Note: the PDK is modified. The flow below ran on IHP SG13G2 with a modified .lib file, in which the cells' delays, pin capacitances and power were randomly rescaled. The results are therefore not those of the original IHP SG13G2. The other PDK files (.lef, .gds, wire RC) are unchanged.

--- src/rtl/idma_job_arbiter.sv ---
// idma_job_arbiter
// Round-robin arbiter that sits between several iDMA frontends and a single
// backend. A registered grant is locked until the backend accepts the job.
// The requester ID of every accepted job is queued so that in-order backend
// responses can be routed back to the requester that issued them.
//
// state   | meaning
// --------+-------------------------------------------------------------
// ST_ARB  | no grant held; pick next valid requester if ID queue has room
// ST_LOCK | grant held; job offered to backend until it is accepted

module idma_job_arbiter #(
  parameter int unsigned NumReq         = 2,
  parameter int unsigned JobWidth       = 128,
  parameter int unsigned RspWidth       = 64,
  parameter int unsigned MaxOutstanding = 4
) (
  input  logic                                clk_i,
  input  logic                                rst_i,
  input  logic [NumReq*JobWidth-1:0]          req_i,
  input  logic [NumReq-1:0]                   req_valid_i,
  output logic [NumReq-1:0]                   req_ready_o,
  output logic [JobWidth-1:0]                 be_req_o,
  output logic                                be_req_valid_o,
  input  logic                                be_req_ready_i,
  input  logic [RspWidth-1:0]                 be_rsp_i,
  input  logic                                be_rsp_valid_i,
  output logic                                be_rsp_ready_o,
  output logic [RspWidth-1:0]                 rsp_o,
  output logic [NumReq-1:0]                   rsp_valid_o,
  input  logic [NumReq-1:0]                   rsp_ready_i,
  output logic                                busy_o,
  output logic [$clog2(MaxOutstanding+1)-1:0] outstanding_o,
  output logic                                err_o
);

  localparam int unsigned IdxW = $clog2(NumReq);
  localparam int unsigned PtrW = $clog2(MaxOutstanding);
  localparam int unsigned CntW = $clog2(MaxOutstanding + 1);

  typedef enum logic {
    ST_ARB  = 1'b0,
    ST_LOCK = 1'b1
  } state_e;

  state_e            r_state;
  state_e            w_state_nxt;
  logic [IdxW-1:0]   r_grant;
  logic [IdxW-1:0]   r_rr_ptr;
  logic [IdxW-1:0]   w_sel;
  logic              w_sel_vld;
  logic              w_grant_load;
  logic              w_push;
  logic              w_pop;
  logic              w_full;
  logic              w_empty;
  logic [IdxW-1:0]   w_head;
  logic [31:0]       w_job_base;

  logic [IdxW-1:0]   r_ids [MaxOutstanding];
  logic [PtrW-1:0]   r_wr_ptr;
  logic [PtrW-1:0]   r_rd_ptr;
  logic [CntW-1:0]   r_count;
  logic              r_err;

  assign w_full     = (r_count == CntW'(MaxOutstanding));
  assign w_empty    = (r_count == '0);
  assign w_head     = r_ids[r_rd_ptr];
  assign w_job_base = 32'(r_grant) * JobWidth;

  // (base + off) mod NumReq for off < NumReq
  function automatic logic [IdxW-1:0] wrap_idx(input logic [IdxW-1:0] base,
                                               input int unsigned     off);
    int unsigned sum;
    sum = 32'(base) + off;
    if (sum >= NumReq) sum = sum - NumReq;
    return sum[IdxW-1:0];
  endfunction

  // Round-robin pick: first valid requester at or after the pointer
  always_comb begin
    w_sel     = '0;
    w_sel_vld = 1'b0;
    for (int unsigned i = 0; i < NumReq; i++) begin
      if (!w_sel_vld && req_valid_i[wrap_idx(r_rr_ptr, i)]) begin
        w_sel     = wrap_idx(r_rr_ptr, i);
        w_sel_vld = 1'b1;
      end
    end
  end

  // FSM next state and job-side outputs
  always_comb begin
    w_state_nxt    = r_state;
    w_grant_load   = 1'b0;
    w_push         = 1'b0;
    be_req_valid_o = 1'b0;
    be_req_o       = '0;
    req_ready_o    = '0;
    case (r_state)
      ST_ARB: begin
        // full is judged on registered occupancy, so a same-cycle pop
        // does not open a slot until the following cycle
        if (w_sel_vld && !w_full) begin
          w_state_nxt  = ST_LOCK;
          w_grant_load = 1'b1;
        end
      end
      ST_LOCK: begin
        // grant is held even if the requester drops its valid
        be_req_valid_o       = 1'b1;
        be_req_o             = req_i[w_job_base +: JobWidth];
        req_ready_o[r_grant] = be_req_ready_i;
        if (be_req_ready_i) begin
          w_push      = 1'b1;
          w_state_nxt = ST_ARB;
        end
      end
      default: w_state_nxt = ST_ARB;
    endcase
  end

  // FSM state, held grant and round-robin pointer
  always_ff @(posedge clk_i or posedge rst_i) begin
    if (rst_i) begin
      r_state  <= ST_ARB;
      r_grant  <= '0;
      r_rr_ptr <= '0;
    end else begin
      r_state <= w_state_nxt;
      if (w_grant_load) r_grant <= w_sel;
      if (w_push) begin
        r_rr_ptr <= (r_grant == IdxW'(NumReq - 1)) ? '0 : r_grant + 1'b1;
      end
    end
  end

  // Response routing to the requester at the head of the ID queue
  always_comb begin
    rsp_valid_o    = '0;
    rsp_o          = '0;
    be_rsp_ready_o = 1'b1;
    w_pop          = 1'b0;
    if (!w_empty) begin
      rsp_valid_o[w_head] = be_rsp_valid_i;
      rsp_o               = be_rsp_i;
      be_rsp_ready_o      = rsp_ready_i[w_head];
      w_pop               = be_rsp_valid_i & rsp_ready_i[w_head];
    end
  end

  // Issued-ID queue: pointers wrap naturally, depth is a power of two
  always_ff @(posedge clk_i or posedge rst_i) begin
    if (rst_i) begin
      r_wr_ptr <= '0;
      r_rd_ptr <= '0;
      r_count  <= '0;
      for (int i = 0; i < MaxOutstanding; i++) r_ids[i] <= '0;
    end else begin
      if (w_push) begin
        r_ids[r_wr_ptr] <= r_grant;
        r_wr_ptr        <= r_wr_ptr + 1'b1;
      end
      if (w_pop) r_rd_ptr <= r_rd_ptr + 1'b1;
      case ({w_push, w_pop})
        2'b10:   r_count <= r_count + 1'b1;
        2'b01:   r_count <= r_count - 1'b1;
        default: r_count <= r_count;
      endcase
    end
  end

  // Sticky flag: backend response with nothing outstanding
  always_ff @(posedge clk_i or posedge rst_i) begin
    if (rst_i) begin
      r_err <= 1'b0;
    end else if (w_empty && be_rsp_valid_i) begin
      r_err <= 1'b1;
    end
  end

  assign busy_o        = (r_state == ST_LOCK) || !w_empty;
  assign outstanding_o = r_count;
  assign err_o         = r_err;

endmodule

--- config.mk ---
export PLATFORM = ihp-sg13g2
export DESIGN_NAME = idma_job_arbiter
export DESIGN_NICKNAME = d
export VERILOG_FILES = /design/src/rtl/idma_job_arbiter.sv
export SDC_FILE = /design/constraint.sdc
export NUM_CORES = 1
export LEC_CHECK = 0
export ABC_AREA = 1
export BUFFER_PORTS_ARGS = -buffer_cell sg13g2_buf_2
export CORE_AREA = 24 24 159 162
export DETAILED_ROUTE_END_ITERATION = 8
export DIE_AREA = 0 0 183 186
export GPL_TIMING_DRIVEN = 0
export LIB_FILES = /design/modified/sg13g2_stdcell_typ_1p20V_25C.lib
export PLACE_DENSITY = 0.83
export SLEW_MARGIN = 30
export SYNTH_ARGS = -nofsm -noshare
export SYNTH_HDL_FRONTEND = slang
export SYNTH_SLANG_ARGS = --single-unit
--- constraint.sdc ---
create_clock -name clk_i -period 3.1 [get_ports clk_i]
set_input_delay 0.93 -clock clk_i [delete_from_list [all_inputs] [get_ports clk_i]]
set_output_delay 0.93 -clock clk_i [all_outputs]
set_load 0.02 [all_outputs]
--- ihp-sg13g2_excerpts/config.mk ---
# Some lines of ihp-sg13g2/config.mk
# The design's config.mk overrides what is set with ?=.
export DONT_USE_CELLS += \
sg13g2_lgcp_1 \
sg13g2_sighold \
sg13g2_slgcp_1 \
sg13g2_dfrbp_2
export CORE_MARGIN ?= 17.5
export PLACE_DENSITY ?= 0.65
export MIN_ROUTING_LAYER    ?= Metal2
export MAX_ROUTING_LAYER    ?= Metal5
--- ihp-sg13g2_excerpts/tech.lef ---
# Some lines of ihp-sg13g2/lef/sg13g2_tech.lef
LAYER Metal2
  TYPE ROUTING ;
  DIRECTION VERTICAL ;
  PITCH 0.48 ;
  WIDTH 0.20 ;
END Metal2
LAYER Metal3
  TYPE ROUTING ;
  DIRECTION HORIZONTAL ;
  PITCH 0.42 ;
  WIDTH 0.20 ;
END Metal3
LAYER Metal4
  TYPE ROUTING ;
  DIRECTION VERTICAL ;
  PITCH 0.48 ;
  WIDTH 0.20 ;
END Metal4
LAYER Metal5
  TYPE ROUTING ;
  DIRECTION HORIZONTAL ;
  PITCH 0.42 ;
  WIDTH 0.20 ;
END Metal5
# Some lines of ihp-sg13g2/lef/sg13g2_stdcell.lef
SITE CoreSite
  CLASS CORE ;
  SIZE 0.48 BY 3.78 ;
END CoreSite
--- ihp-sg13g2_excerpts/setRC.tcl ---
# Some lines of ihp-sg13g2/setRC.tcl
# Resistance in kohm and capacitance in pF, per um of wire. Final timing uses extracted values instead.
set_layer_rc -layer Metal2 -resistance 2.53519E-03 -capacitance 1.69121E-04
set_layer_rc -layer Metal3 -resistance 1.54329E-03 -capacitance 1.82832E-04
set_layer_rc -layer Metal4 -resistance 6.31424E-04 -capacitance 1.66454E-04
set_layer_rc -layer Metal5 -resistance 6.84051E-04 -capacitance 8.57431E-05
set_wire_rc -signal -resistance 2.07259E-03 -capacitance 1.73072E-04
set_wire_rc -clock -resistance 2.48603E-03 -capacitance 1.44812E-04
--- ihp-sg13g2_excerpts/modified/cells.lib ---
/* modified .lib (not the original values) */
/* An excerpt, not the whole library; the values are the modified ones that the flow read. Cells:
   for some kinds of gate, the type with the most instances after synthesis of run 1. It also covers
   part of the worst setup path after layout of run 1. Delay tables are given for some arcs of that
   path, cut to the rows and columns near its slews and loads. The other tables are samples, cut to
   their first index points. Other cells, attributes and tables are omitted. */
/* /design/modified/sg13g2_stdcell_typ_1p20V_25C.lib (modified) */
library (sg13g2_stdcell_typ_1p20V_25C) {
  delay_model : table_lookup;
  capacitive_load_unit (1,pf);
  leakage_power_unit : "1pW";
  time_unit : "1ns";
  voltage_unit : "1V";
  input_threshold_pct_fall : 50;
  input_threshold_pct_rise : 50;
  nom_voltage : 1.2;
  output_threshold_pct_fall : 50;
  output_threshold_pct_rise : 50;
  slew_lower_threshold_pct_fall : 20;
  slew_lower_threshold_pct_rise : 20;
  slew_upper_threshold_pct_fall : 80;
  slew_upper_threshold_pct_rise : 80;
  power_lut_template (POWER_7x7ds1) {
    variable_1 : input_transition_time;
    variable_2 : total_output_net_capacitance;
  }
  lu_table_template (TIMING_DELAY_7x7ds1) {
    variable_1 : input_net_transition;
    variable_2 : total_output_net_capacitance;
  }
  cell (sg13g2_a21oi_1) {
    area : 9.072;
    cell_leakage_power : 169.426;
    pin (Y) {
      direction : "output";
      function : "!((A1*A2)+B1)";
      timing () {
        related_pin : "A1";
        timing_sense : negative_unate;
        timing_type : combinational;
        cell_rise (TIMING_DELAY_7x7ds1) {
          index_1 ("0.0186, 0.0966");
          index_2 ("0.001, 0.0234, 0.039");
          values ( \
            "0.0309607, 0.117944, 0.177366", \
            "0.0479475, 0.139367, 0.199069" \
          );
        }
      }
      internal_power () {
        related_pin : "B1";
        rise_power (POWER_7x7ds1) {
          index_1 ("0.0186, 0.0966");
          index_2 ("0.001, 0.0234, 0.039");
          values ( \
            "0.00240321, 0.0028827, 0.00283847", \
            "0.00233951, 0.00261601, 0.00266748" \
          );
        }
      }
    }
    pin (A1) {
      direction : "input";
      capacitance : 0.00226044;
      rise_capacitance : 0.00223944;
      fall_capacitance : 0.00228144;
    }
    pin (A2) {
      direction : "input";
      capacitance : 0.00228712;
      rise_capacitance : 0.00232187;
      fall_capacitance : 0.00225237;
    }
    pin (B1) {
      direction : "input";
      capacitance : 0.00215872;
      rise_capacitance : 0.0022116;
      fall_capacitance : 0.00210584;
    }
  }
  cell (sg13g2_and2_1) {
    area : 9.072;
    cell_leakage_power : 236.689;
    pin (X) {
      direction : "output";
      function : "(A*B)";
      timing () {
        related_pin : "A";
        timing_sense : positive_unate;
        timing_type : combinational;
        cell_rise (TIMING_DELAY_7x7ds1) {
          index_1 ("0.0186, 0.0966, 0.174");
          index_2 ("0.001, 0.0234, 0.039");
          values ( \
            "0.0510491, 0.104013, 0.137664", \
            "0.0758351, 0.129549, 0.163141", \
            "0.0921005, 0.14645, 0.180217" \
          );
        }
      }
    }
    pin (A) {
      direction : "input";
      capacitance : 0.00292394;
      rise_capacitance : 0.00292603;
      fall_capacitance : 0.00292185;
    }
    pin (B) {
      direction : "input";
      capacitance : 0.00291654;
      rise_capacitance : 0.00297792;
      fall_capacitance : 0.00285515;
    }
  }
  cell (sg13g2_buf_1) {
    area : 7.2576;
    cell_leakage_power : 127.968;
    pin (X) {
      direction : "output";
      function : "A";
    }
    pin (A) {
      direction : "input";
      capacitance : 0.00239919;
      rise_capacitance : 0.00243029;
      fall_capacitance : 0.00236809;
    }
  }
  cell (sg13g2_buf_2) {
    area : 9.072;
    pin (X) {
      direction : "output";
      function : "A";
      timing () {
        related_pin : "A";
        timing_sense : positive_unate;
        timing_type : combinational;
        cell_rise (TIMING_DELAY_7x7ds1) {
          index_1 ("0.0186, 0.0966, 0.174");
          index_2 ("0.001, 0.0468, 0.078");
          values ( \
            "0.0644785, 0.145132, 0.195462", \
            "0.107535, 0.189431, 0.239706", \
            "0.135393, 0.218993, 0.269345" \
          );
        }
      }
    }
    pin (A) {
      direction : "input";
      capacitance : 0.00277642;
      rise_capacitance : 0.00282278;
      fall_capacitance : 0.00273005;
    }
  }
  cell (sg13g2_buf_4) {
    area : 14.5152;
    pin (X) {
      direction : "output";
      function : "A";
      timing () {
        related_pin : "A";
        timing_sense : positive_unate;
        timing_type : combinational;
        cell_fall (TIMING_DELAY_7x7ds1) {
          index_1 ("0.0966, 0.174");
          index_2 ("0.001, 0.0936");
          values ( \
            "0.114822, 0.189813", \
            "0.143204, 0.220594" \
          );
        }
      }
    }
    pin (A) {
      direction : "input";
      capacitance : 0.00392428;
      rise_capacitance : 0.00409075;
      fall_capacitance : 0.00375782;
    }
  }
  cell (sg13g2_dfrbpq_1) {
    area : 48.9888;
    cell_leakage_power : 1061.87;
    pin (Q) {
      direction : "output";
      function : "IQ";
      timing () {
        related_pin : "CLK";
        timing_sense : non_unate;
        timing_type : rising_edge;
        cell_rise (TIMING_DELAY_7x7ds1) {
          index_1 ("0.0186, 0.0966, 0.174");
          index_2 ("0.001, 0.0234, 0.039");
          values ( \
            "0.17038, 0.241496, 0.28871", \
            "0.211332, 0.283075, 0.330416", \
            "0.239312, 0.310923, 0.358251" \
          );
        }
      }
    }
    pin (CLK) {
      direction : "input";
      capacitance : 0.00243732;
      rise_capacitance : 0.00261303;
      fall_capacitance : 0.00223232;
    }
    pin (D) {
      direction : "input";
      capacitance : 0.00124927;
      rise_capacitance : 0.00124039;
      fall_capacitance : 0.00125815;
    }
    pin (RESET_B) {
      direction : "input";
      capacitance : 0.00447626;
      rise_capacitance : 0.004485;
      fall_capacitance : 0.00446897;
    }
    ff (IQ,IQN) {
      clear : "RESET_B'";
      clocked_on : "CLK";
      next_state : "D";
    }
  }
  cell (sg13g2_inv_1) {
    area : 5.4432;
    cell_leakage_power : 139.237;
    pin (Y) {
      direction : "output";
      function : "!(A)";
      timing () {
        related_pin : "A";
        timing_sense : negative_unate;
        timing_type : combinational;
        cell_rise (TIMING_DELAY_7x7ds1) {
          index_1 ("0.0186, 0.0966, 0.174");
          index_2 ("0.001, 0.0234, 0.039");
          values ( \
            "0.0141896, 0.0585789, 0.0884145", \
            "0.027485, 0.0878915, 0.118916", \
            "0.0341269, 0.111111, 0.145754" \
          );
        }
      }
      internal_power () {
        related_pin : "A";
        rise_power (POWER_7x7ds1) {
          index_1 ("0.0186, 0.0966");
          index_2 ("0.001, 0.0234, 0.039");
          values ( \
            "0.00232311, 0.00298737, 0.00297824", \
            "0.00232242, 0.0026176, 0.00273489" \
          );
        }
      }
    }
    pin (A) {
      direction : "input";
      capacitance : 0.00301082;
      rise_capacitance : 0.00306516;
      fall_capacitance : 0.0029565;
    }
  }
  cell (sg13g2_nand2_1) {
    area : 7.2576;
    cell_leakage_power : 106.432;
    pin (Y) {
      direction : "output";
      function : "!(A*B)";
      timing () {
        related_pin : "B";
        timing_sense : negative_unate;
        timing_type : combinational;
        cell_fall (TIMING_DELAY_7x7ds1) {
          index_1 ("0.0186, 0.0966, 0.174");
          index_2 ("0.001, 0.0234, 0.039");
          values ( \
            "0.0417225, 0.152528, 0.228312", \
            "0.0710363, 0.196421, 0.273138", \
            "0.0880257, 0.233667, 0.314162" \
          );
        }
      }
    }
    pin (A) {
      direction : "input";
      capacitance : 0.0026262;
      rise_capacitance : 0.00266415;
      fall_capacitance : 0.00258824;
    }
    pin (B) {
      direction : "input";
      capacitance : 0.00271009;
      rise_capacitance : 0.00281739;
      fall_capacitance : 0.00260278;
    }
  }
  cell (sg13g2_nor2_1) {
    area : 7.2576;
    pin (Y) {
      direction : "output";
      function : "!(A+B)";
      timing () {
        related_pin : "B";
        timing_sense : negative_unate;
        timing_type : combinational;
        cell_rise (TIMING_DELAY_7x7ds1) {
          index_1 ("0.0186, 0.0966, 0.174");
          index_2 ("0.001, 0.0234");
          values ( \
            "0.0354437, 0.167884", \
            "0.0583183, 0.203188", \
            "0.0706742, 0.236449" \
          );
        }
      }
    }
    pin (A) {
      direction : "input";
      capacitance : 0.00252376;
      rise_capacitance : 0.00250011;
      fall_capacitance : 0.00254742;
    }
    pin (B) {
      direction : "input";
      capacitance : 0.00242282;
      rise_capacitance : 0.002484;
      fall_capacitance : 0.00236163;
    }
  }
  cell (sg13g2_nor2b_1) {
    area : 9.072;
    cell_leakage_power : 231.859;
    pin (Y) {
      direction : "output";
      function : "!(A+!B_N)";
    }
    pin (A) {
      direction : "input";
      capacitance : 0.00242649;
      rise_capacitance : 0.00248783;
      fall_capacitance : 0.00236515;
    }
    pin (B_N) {
      direction : "input";
      capacitance : 0.00188072;
      rise_capacitance : 0.00190579;
      fall_capacitance : 0.00185566;
    }
  }
  cell (sg13g2_o21ai_1) {
    area : 9.072;
    cell_leakage_power : 167.165;
    pin (Y) {
      direction : "output";
      function : "!((A1+A2)*B1)";
      timing () {
        related_pin : "A1";
        timing_sense : negative_unate;
        timing_type : combinational;
        cell_rise (TIMING_DELAY_7x7ds1) {
          index_1 ("0.0186, 0.0966");
          index_2 ("0.001, 0.0234, 0.039");
          values ( \
            "0.0487943, 0.163248, 0.241618", \
            "0.0696043, 0.186903, 0.265481" \
          );
        }
      }
      internal_power () {
        related_pin : "B1";
        rise_power (POWER_7x7ds1) {
          index_1 ("0.0186, 0.0966, 0.174");
          index_2 ("0.001, 0.0234, 0.039");
          values ( \
            "0.00176066, 0.00229458, 0.00228666", \
            "0.00160122, 0.0020492, 0.00208971", \
            "0.00175537, 0.00189881, 0.00204057" \
          );
        }
      }
    }
    pin (A1) {
      direction : "input";
      capacitance : 0.00279839;
      rise_capacitance : 0.00287527;
      fall_capacitance : 0.0027215;
    }
    pin (A2) {
      direction : "input";
      capacitance : 0.0027727;
      rise_capacitance : 0.00292786;
      fall_capacitance : 0.00261754;
    }
    pin (B1) {
      direction : "input";
      capacitance : 0.00266399;
      rise_capacitance : 0.00273868;
      fall_capacitance : 0.0025893;
    }
  }
  cell (sg13g2_or2_1) {
    area : 9.072;
    cell_leakage_power : 181.534;
    pin (X) {
      direction : "output";
      function : "(A+B)";
      timing () {
        related_pin : "A";
        timing_sense : positive_unate;
        timing_type : combinational;
        cell_rise (TIMING_DELAY_7x7ds1) {
          index_1 ("0.0186, 0.0966");
          index_2 ("0.001, 0.0234");
          values ( \
            "0.054112, 0.117447", \
            "0.0897892, 0.153627" \
          );
        }
      }
    }
    pin (A) {
      direction : "input";
      capacitance : 0.0021725;
      rise_capacitance : 0.00216418;
      fall_capacitance : 0.00218081;
    }
    pin (B) {
      direction : "input";
      capacitance : 0.00202147;
      rise_capacitance : 0.00206708;
      fall_capacitance : 0.00197584;
    }
  }
  cell (sg13g2_xnor2_1) {
    area : 14.5152;
    cell_leakage_power : 251.249;
    pin (Y) {
      direction : "output";
      function : "!(A^B)";
      timing () {
        related_pin : "A";
        timing_sense : non_unate;
        timing_type : combinational;
        cell_rise (TIMING_DELAY_7x7ds1) {
          index_1 ("0.0186, 0.0966, 0.174");
          index_2 ("0.001, 0.0234, 0.039");
          values ( \
            "0.0353575, 0.12117, 0.179626", \
            "0.0532596, 0.142079, 0.200771", \
            "0.0643807, 0.160139, 0.219338" \
          );
        }
      }
    }
    pin (A) {
      direction : "input";
      capacitance : 0.0053407;
      rise_capacitance : 0.00537223;
      fall_capacitance : 0.00530917;
    }
    pin (B) {
      direction : "input";
      capacitance : 0.00483389;
      rise_capacitance : 0.00485413;
      fall_capacitance : 0.00481366;
    }
  }
}
# results with the modified .lib
; ---- Yosys cells after proc, flatten, opt, wreduce, memory -nomap -nowiden
; Index checks and enable logic that the tools add are counted.
[totals]
elab_cells = 89
register_bits = 15
output_inout_bits = 203
in_bits = 328
[classes]
mux = 37
n_reduce_logical = 12
order_cmp = 11
addsub = 8
n_bitwise = 6
shifts = 1
n_eq_ne = 3
[op_table]
columns = cell, n
row1 = 256-bit by 9-bit indexed part select with 128-bit output, 1
row2 = 128-bit 2-to-1 mux, 1
row3 = 64-bit 2-to-1 mux, 1
row4 = 1-bit 2-to-1 mux, 26
row5 = "1-bit by 2-bit less-than comparator with 1-bit output, second input constant", 4
row6 = "3-bit >= comparator, second input constant", 2
row7 = 1-bit logical AND, 6
row8 = 2-bit inverter with 3-bit output, 2
row9 = 3-bit one-hot mux with 2 select lines, 1
row10 = "2-bit by 1-bit adder with 2-bit output, second input constant", 2
row11 = 2-bit bitwise AND, 2
row12 = 4-bit bitwise mux, 1
row13 = 2-bit 2-to-1 mux, 2
row14 = "3-bit by 1-bit adder with 3-bit output, second input constant", 1
row15 = "3-bit equality test, second input constant", 1
row16 = 1-bit zero test, 3
row17 = 3-bit zero test, 1
row18 = "3-bit by 1-bit less-than comparator with 1-bit output, second input constant", 1
row19 = "3-bit by 1-bit subtractor with 3-bit output, second input constant", 1
row20 = "1-bit by 1-bit adder with 2-bit output, second input constant", 1
row21 = 1-bit binary-select mux with 2-bit select, 1
row22 = 1-bit demux with 1-bit select, 2
row23 = 1-bit demux with 2-bit select, 1
row24 = "2-bit by 1-bit equality test with 1-bit output, second input constant", 1
row25 = 11 further kinds, 13

; ---- Longest topological paths before layout
; Gate-level depths: netlist of run 1.
[depth]
word_depth = 11
ltp_mapped = 10
depth_no_buf = 9

; ---- Worst setup path after synthesis of run 1
; Ideal clock, no wire load.
[synth_timing]
path_kind = input port to output port
from = in be_req_ready_i
to = out req_ready_o[1]
setup_slack_ps = 856
path_stages = 3
n_path_buf = 1
t_required_ps = 2170
arrival_ps = 1314
cell_sequence = nand2_1 > buf_4 > nor2_1
[synth_between]
elab_chain_len = 2
[synth_lines]
columns = element, line_no
row1 = start: declaration, 25  ; input logic be_req_ready_i,
row2 = 2-bit bitwise AND (no source line), n/a
row3 = 2-bit 2-to-1 mux, 100  ; case (r_state)
row4 = end: declaration, 22  ; output logic [NumReq-1:0] req_ready_o,
; No other way between the ends.

; ---- Final worst setup path of run 1
; Ends and elaborated chain as after synthesis.

; ---- The excerpt's cells in the synthesized netlist of run 1
[synth_cell_usage]
columns = cell_type, n, area_um2
row1 = inv_1, 148, 805.6
row2 = a21oi_1, 145, 1315.4
row3 = o21ai_1, 135, 1224.7
row4 = nor2b_1, 66, 598.8
row5 = buf_1, 30, 217.7
row6 = buf_2, 20, 181.4
row7 = dfrbpq_1, 15, 734.8
row8 = nor2_1, 11, 79.8
row9 = xnor2_1, 5, 72.6
row10 = nand2_1, 5, 36.3
row11 = buf_4, 2, 29.0
row12 = and2_1, 1, 9.1
row13 = or2_1, 1, 9.1
row14 = types not in the excerpt (10), 17, 253.9
row15 = total, 601, 5568.3

; ---- Worst setup path after layout of run 1, arc by arc
; Extracted parasitics: loads include the wires, and delays are computed at the effective capacitance, not at the whole load.
[layout_launch]
path_kind = input port to output port
port_arrival_ns = 0.9300
[layout_arcs]
columns = cell_type, arc, edge_in_out, input_wire_delay_ns, in_slew_ns, fanout, output_load_pF, arc_delay_ns, t_out_ns
row1 = buf_2, A to X, rise to rise, 0.0001, 0.0002, 2, 0.0093, 0.0688, 0.9989
row2 = nand2_1, B to Y, rise to fall, 0.0001, 0.0336, 3, 0.0137, 0.1116, 1.1106
row3 = buf_4, A to X, fall to fall, 0.0001, 0.1046, 3, 0.0153, 0.1293, 1.2400
row4 = buf_1, A to X, fall to fall, 0.0003, 0.0334, 8, 0.0305, 0.1497, 1.3899
row5 = nor2_1, B to Y, fall to rise, 0.0003, 0.1150, 2, 0.0109, 0.1273, 1.5175
row6 = buf_2, A to X, rise to rise, 0.0002, 0.1169, 1, 0.0239, 0.1558, 1.6735
[layout_capture]
arrival_ns = 1.6739
t_required_ns = 2.1700
setup_slack_ns = 0.4961

# results with the modified .lib
==> run metrics, run 1 <==
crit path cell chain=buf_2, nand2_1, buf_4, buf_1, nor2_1, buf_2; Synth Warn #=1; Metal3 wire length=roughly 20,000 um; cts hold-fix bufs=0; outcome=completed; Mapped Cells=601; CP Launch Type=input pin; IO buf count=530; Peak VDD IR=between 0.004 and 0.005 V; Cell Pwr Density=382 mW/mm^2; Initial Util=31.2%; Die X=~180 um; sw power=2.11 mW; cell taking the most area after synthesis=a21oi_1; Netlist cell types=23; area share of the largest cell type after synthesis=23.6%; first-pass GRT wire length=50,800 um; unrepaired setup endpoints after global routing=no; Area Growth Syn to Fin=94.6%; Setup Crit Path Kind=input pin to output port; Data required, critical path=approximately 2.2 ns; post-DR wirelength/cell=31.9 um; Arrival @ worst endpoint=~1.7 ns; Synth Register Bits=15; CTS tree=done; antenna-violating nets left=0; CTS max path bufs=2; worst-margin pin slew=0.256 ns; CP top delay family=buffers and inverters; slowest CP cell=buf_2; Fin Hold WS=0.275 ns; drt pass-1 iters=5; number of I/O pins=531; Maximum Capacitance Violations=0; share of post-route cells with drive strength above 1=47.4%; top-count cell post-synth=inv_1; Final period util=84.0%; final hold violations=0; site row count=35; core area=0.0178 mm^2; H-tree depth=2; DIE AREA=0.0340 mm^2; final setup vio count=0; Clock Root Buffer=buf_4; Int Pwr=2.04 mW; top post-synthesis cells by area=a21oi_1, o21ai_1, inv_1; clk sinks=15; antenna violations before repair=0; Gate power share=84.2%; dominant synthesized flop cell=dfrbpq_1; Leakage=653 nW; Flop pwr share=12.8%; CP bufs+invs=4; Worst slew margin=89.8%; final WL=~38,000 um; Tapcell Cnt=0; Crit path largest cell delay=0.16 ns; Mapped Area=0.00557 mm^2; total CTS buffers=5; Hold WC Path Type=flop to flop; Crit Path Max Fanout=8; Setup Buffers After CTS=0; Global Route Usage Sum=roughly 14%; DRC Markers=0; n_diodes=0; via density per instance=5.17; Post-synth top cells=inv_1, a21oi_1, o21ai_1; final setup TNS=0 ns; Critical Path Most Common Cell=buf_2; Vias=6,151; # nets final=1,518; fin. max-slew vios=0; routed length on Metal2=between 15,000 and 20,000 um; Clock Pin Slew Worst Setup and Hold Paths=0.04 ns; Max Fclk=0.384 GHz; largest net degree at the start of global routing=9; gp weighted congestion=0.761; max-fanout violation count=0; post-layout min period=~2.6 ns; die height=approximately 190 um; DR iter-0 viols=531; Syn Nets=between 900 and 1,000; DP Wirelength=35,300 um; Sw Ratio=50.8%; Clk Latency, worst-skew pair=0.21 ns; mean post-synth cell area=9.27 um^2; Metal4 WL post-DR=around 2200 um; grt total ovfl=0; Seq/Total Area, Yosys=a little over an eighth; clk_skew=0.00492 ns; post-CTS resize count=0; Crit. End Element=output port; vias in the first global route=5,772; clock network fraction of total power=3.0%
worst register-to-register path: stages, from the launching register on:
cell and delay, ns:
dfrbpq_1 0.22, buf_8 0.10, nand2_1 0.11, buf_4 0.13, buf_1 0.15, nor3_1 0.15, nor2_1 0.06, a21oi_1 0.04
cell type report:
type	count	area [um^2]
inverters	149	824
repair buffers	582	5190
plain buffers	54	497
clock buffers	6	79.8
flip-flops and latches	15	735
fillers	1079	7010
multi-input cells	383	3510
layer usage:
layer   track usage (%)  share of wire, %
Metal2             31.4                42
Metal3             25.5                52
Metal4            0.495               5.7
Metal5                0             0.016
metrics by stage:
stage / area (um^2) / power, mW / util [%] / setup WS, ns / instances
2_1_floorplan: 5570 / 2.27 / - / 0.856 / 601
3_3_place_gp: 10400 / 3.81 / 58.1 / 0.651 / 1131
3_5_place_dp: 10800 / 4.01 / 60.3 / 0.488 / 1183
4_1_cts: 10800 / 4.14 / 60.7 / 0.483 / 1189
5_1_grt: 10800 / 4.44 / 60.7 / 0.412 / 1189
6_report: 10800 / 4.14 / 60.7 / 0.496 / 1189
state kept, by name, summed over array words and instances (netlist names):
name,count
outstanding_o,3
r_wr_ptr,2
r_ids,4
r_grant,1
err_o,1
r_state,1
r_rd_ptr,2
r_rr_ptr,1
power by group through the flow:
| stage | combinational, mW | clock [mW] | sequential (mW) |
|---|---|---|---|
| floorplan | 1.73 | 0 | 0.534 |
| global placement | 3.28 | 0 | 0.531 |
| detailed placement | 3.48 | 0 | 0.533 |
| CTS | 3.49 | 0.127 | 0.530 |
| global route | 3.77 | 0.135 | 0.540 |
| finish | 3.49 | 0.124 | 0.530 |
worst paths after layout:
check                                    start        endpoint  slack, ns  cells past startpoint
worst max-delay path            be_req_ready_i  req_ready_o[1]       0.50                      6
worst min-delay path                     err_o           err_o       0.28                      2
worst max register to register         r_state        r_ids[0]       2.03                      7
worst min register to register           err_o           err_o       0.28                      2
max in group asynchronous                rst_i         r_state       1.55                      4
min in group asynchronous                rst_i        r_ids[0]       1.21                      3
cells by family after synthesis:
kind of cell           after synthesis  share of synthesized area (%)
AO/OA/AOI/OAI                      284                           46.5
XOR/XNOR                             8                           2.09
buffers and inverters              203                           23.7
flip-flops                          15                           13.2
AND/OR/NAND/NOR                     91                           14.5
cell usage in the layout (no fill, tap or decap), types with 2 or more instances in the layout:
| cell | instances |
|---|---|
| buf_2 | 550 |
| inv_1 | 148 |
| a21oi_1 | 145 |
| o21ai_1 | 135 |
| buf_1 | 83 |
| nor2b_1 | 66 |
| dfrbpq_1 | 15 |
| nor2_1 | 11 |
| buf_4 | 7 |
| nand2_1 | 5 |
| xnor2_1 | 5 |
| nor3_1 | 4 |
| xor2_1 | 3 |
| a21oi_2 | 2 |
| a22oi_1 | 2 |
Note: power is estimated with default switching activity, not from simulation.
==> run 2: changes to the inputs <==
Settings changed: CORE_AREA 24 24 159 162 to not set, CORE_MARGIN set to 24, CORE_UTILIZATION set to 30, DIE_AREA 0 0 183 186 to not set, PLACE_DENSITY 0.83 to 0.85.
Clock period 3.1 ns to 2.3 ns, I/O delays scaled along.
# results with the modified .lib
==> run 2 against run 1 <==
Compared with the run above:
- worst setup slack lost 0.36 ns
- first-iteration DRC count shrank 31%
- via count shrank 1.6%
- critical endpoint unchanged
- sequential share of layout area barely moved
==> run metrics, run 2 (synthesis results as in run 1) <==
outcome=completed; grt total ovfl=0; clock network fraction of total power=3.0%; n_diodes=0; clk sinks=15; Cell Pwr Density=512 mW/mm^2; Peak VDD IR=0.00716 V; Crit. End Element=output port; fin. max-slew vios=0; Crit path largest cell delay=about 0.16 ns; Hold WC Path Type=flop to flop; Tapcell Cnt=0; final setup TNS=0 ns; DP Wirelength=between 30,000 and 40,000 um; Clk Latency, worst-skew pair=0.21 ns; sw power=2.80 mW; largest net degree at the start of global routing=9; DRC Markers=0; flip-flop count of the largest register after layout=4; Global Route Usage Sum=roughly 14%; Gate power share=a little over four fifths; total power=5.55 mW; site row count=35; share of post-route cells with drive strength above 1=47.8%; Clock Root Buffer=buf_4; FF-to-FF End=r_ids[0]; slowest CP cell=buf_1; IO buf count=530; Initial Util=31.0%; post-layout min period=2.16 ns; Critical Path Most Common Cell=buf_2; Data required, critical path=1.61 ns; Die X=184 um; final WL=36,700 um; Final period util=94.1%; Sw Ratio=approximately half; final hold violations=0; Vias=6,054; Largest Register=r_ids; worst-margin pin slew=0.233 ns; post-DR wirelength/cell=30.9 um; fillers=1,087; antenna-violating nets left=0; Critical Path Start=be_req_ready_i; Maximum Capacitance Violations=0; number of I/O pins=531; commonest non-fill, non-tap cell in the layout=buf_2; core area=about 0.018 mm^2; antenna violations before repair=0; vias in the first global route=5,819; Util after Layout=60.3%; # nets final=1,518; DR iter-0 viols=368; CP Launch Type=input pin; via density per instance=~5.1; DIE AREA=between 0.03 and 0.04 mm^2; FF-to-FF setup slack=1.21 ns; unrepaired setup endpoints after global routing=no; Setup Crit Path Kind=input pin to output port; Clock Pin Slew Worst Setup and Hold Paths=around 0.04 ns; Leakage=around 660 nW; max-fanout violation count=0; most frequent cells in the layout=buf_2, inv_1, a21oi_1, o21ai_1, buf_1; worst hold stages=2; Worst slew margin=90.7%; CTS tree=done; die height=approximately 180 um; total CTS buffers=5; Setup Buffers After CTS=0; Crit Path Max Fanout=8; clk_skew=0.00114 ns; Flop pwr share=roughly an eighth; gp weighted congestion=around 0.74; CTS max path bufs=2; H-tree depth=2; R2R depth=7; Arrival @ worst endpoint=about 1.5 ns; Hold EP=err_o; hold_sp=err_o; Max Fclk=roughly 0.46 GHz; crit path cell chain=buf_2, nand2_1, buf_4, buf_1, nor2_1, buf_2; Int Pwr=2.75 mW; final setup vio count=0; post-CTS resize count=0; first-pass GRT wire length=between 40,000 and 50,000 um; Critical R2R Launch=r_state; drt pass-1 iters=5; Area Growth Syn to Fin=94.7%; cts hold-fix bufs=0
-- run 2: cell types whose count changed in the layout (fill, tap and decap cells not counted) --
cell | before | now
buf_2 | 550 | 554
buf_1 | 83 | 79
-- run 2: metrics by stage --
stage,area (um^2),hold slack (ns),instances,setup slack [ns]
4_1_cts,10800,0.275,1189,0.0613
6_report,10800,0.275,1189,0.136
5_1_grt,10800,0.290,1189,0.0267
2_1_floorplan,5570,0.255,601,0.536
3_3_place_gp,10400,0.257,1131,0.304
3_5_place_dp,10800,0.258,1183,0.137
-- run 2: per-layer routing --
layer / vias to the layer above / global-route usage, % / routed length, um
Metal1: 3099 / - / -
Metal2: 2737 / 30.5 / 16400
Metal3: 216 / 23.9 / 18700
Metal4: 2 / 0.518 / 1560
Metal5: - / 0 / 19
-- run 2: cell type report --
class / instances / area [um^2] / area share (%)
clock buffers: 6 / 79.8 / 0.736
inverters: 149 / 824 / 7.60
flip-flops and latches: 15 / 735 / 6.78
repair buffers: 582 / 5190 / 47.9
multi-input cells: 383 / 3510 / 32.4
plain buffers: 54 / 497 / 4.59
-- run 2: power by group through the flow --
stage                     Sequential, mW  Combinational, mW  Clock, mW
after CTS                          0.712               4.66      0.169
after global placement             0.713               4.38          0
after global routing               0.724               5.02      0.180
after floorplan                    0.719               2.34          0
final                              0.712               4.67      0.168
after detailed placement           0.715               4.65          0
-- run 2: critical path: cells and delay by family --
| kind | cells | cell delay, ns |
|---|---|---|
| buffers and inverters | 4 | 0.52 |
| and+or+nand+nor | 2 | 0.26 |
-- run 2: worst max-delay path by stage --
stage | endpoint | slack, ns | depth (start not counted)
2_1_floorplan | req_ready_o[1] | 0.54 | 3
3_3_place_gp | req_ready_o[1] | 0.30 | 5
3_5_place_dp | req_ready_o[1] | 0.14 | 6
4_1_cts | be_req_o[126] | 0.06 | 8
5_1_grt | be_req_o[105] | 0.03 | 8
6_report | req_ready_o[1] | 0.14 | 6
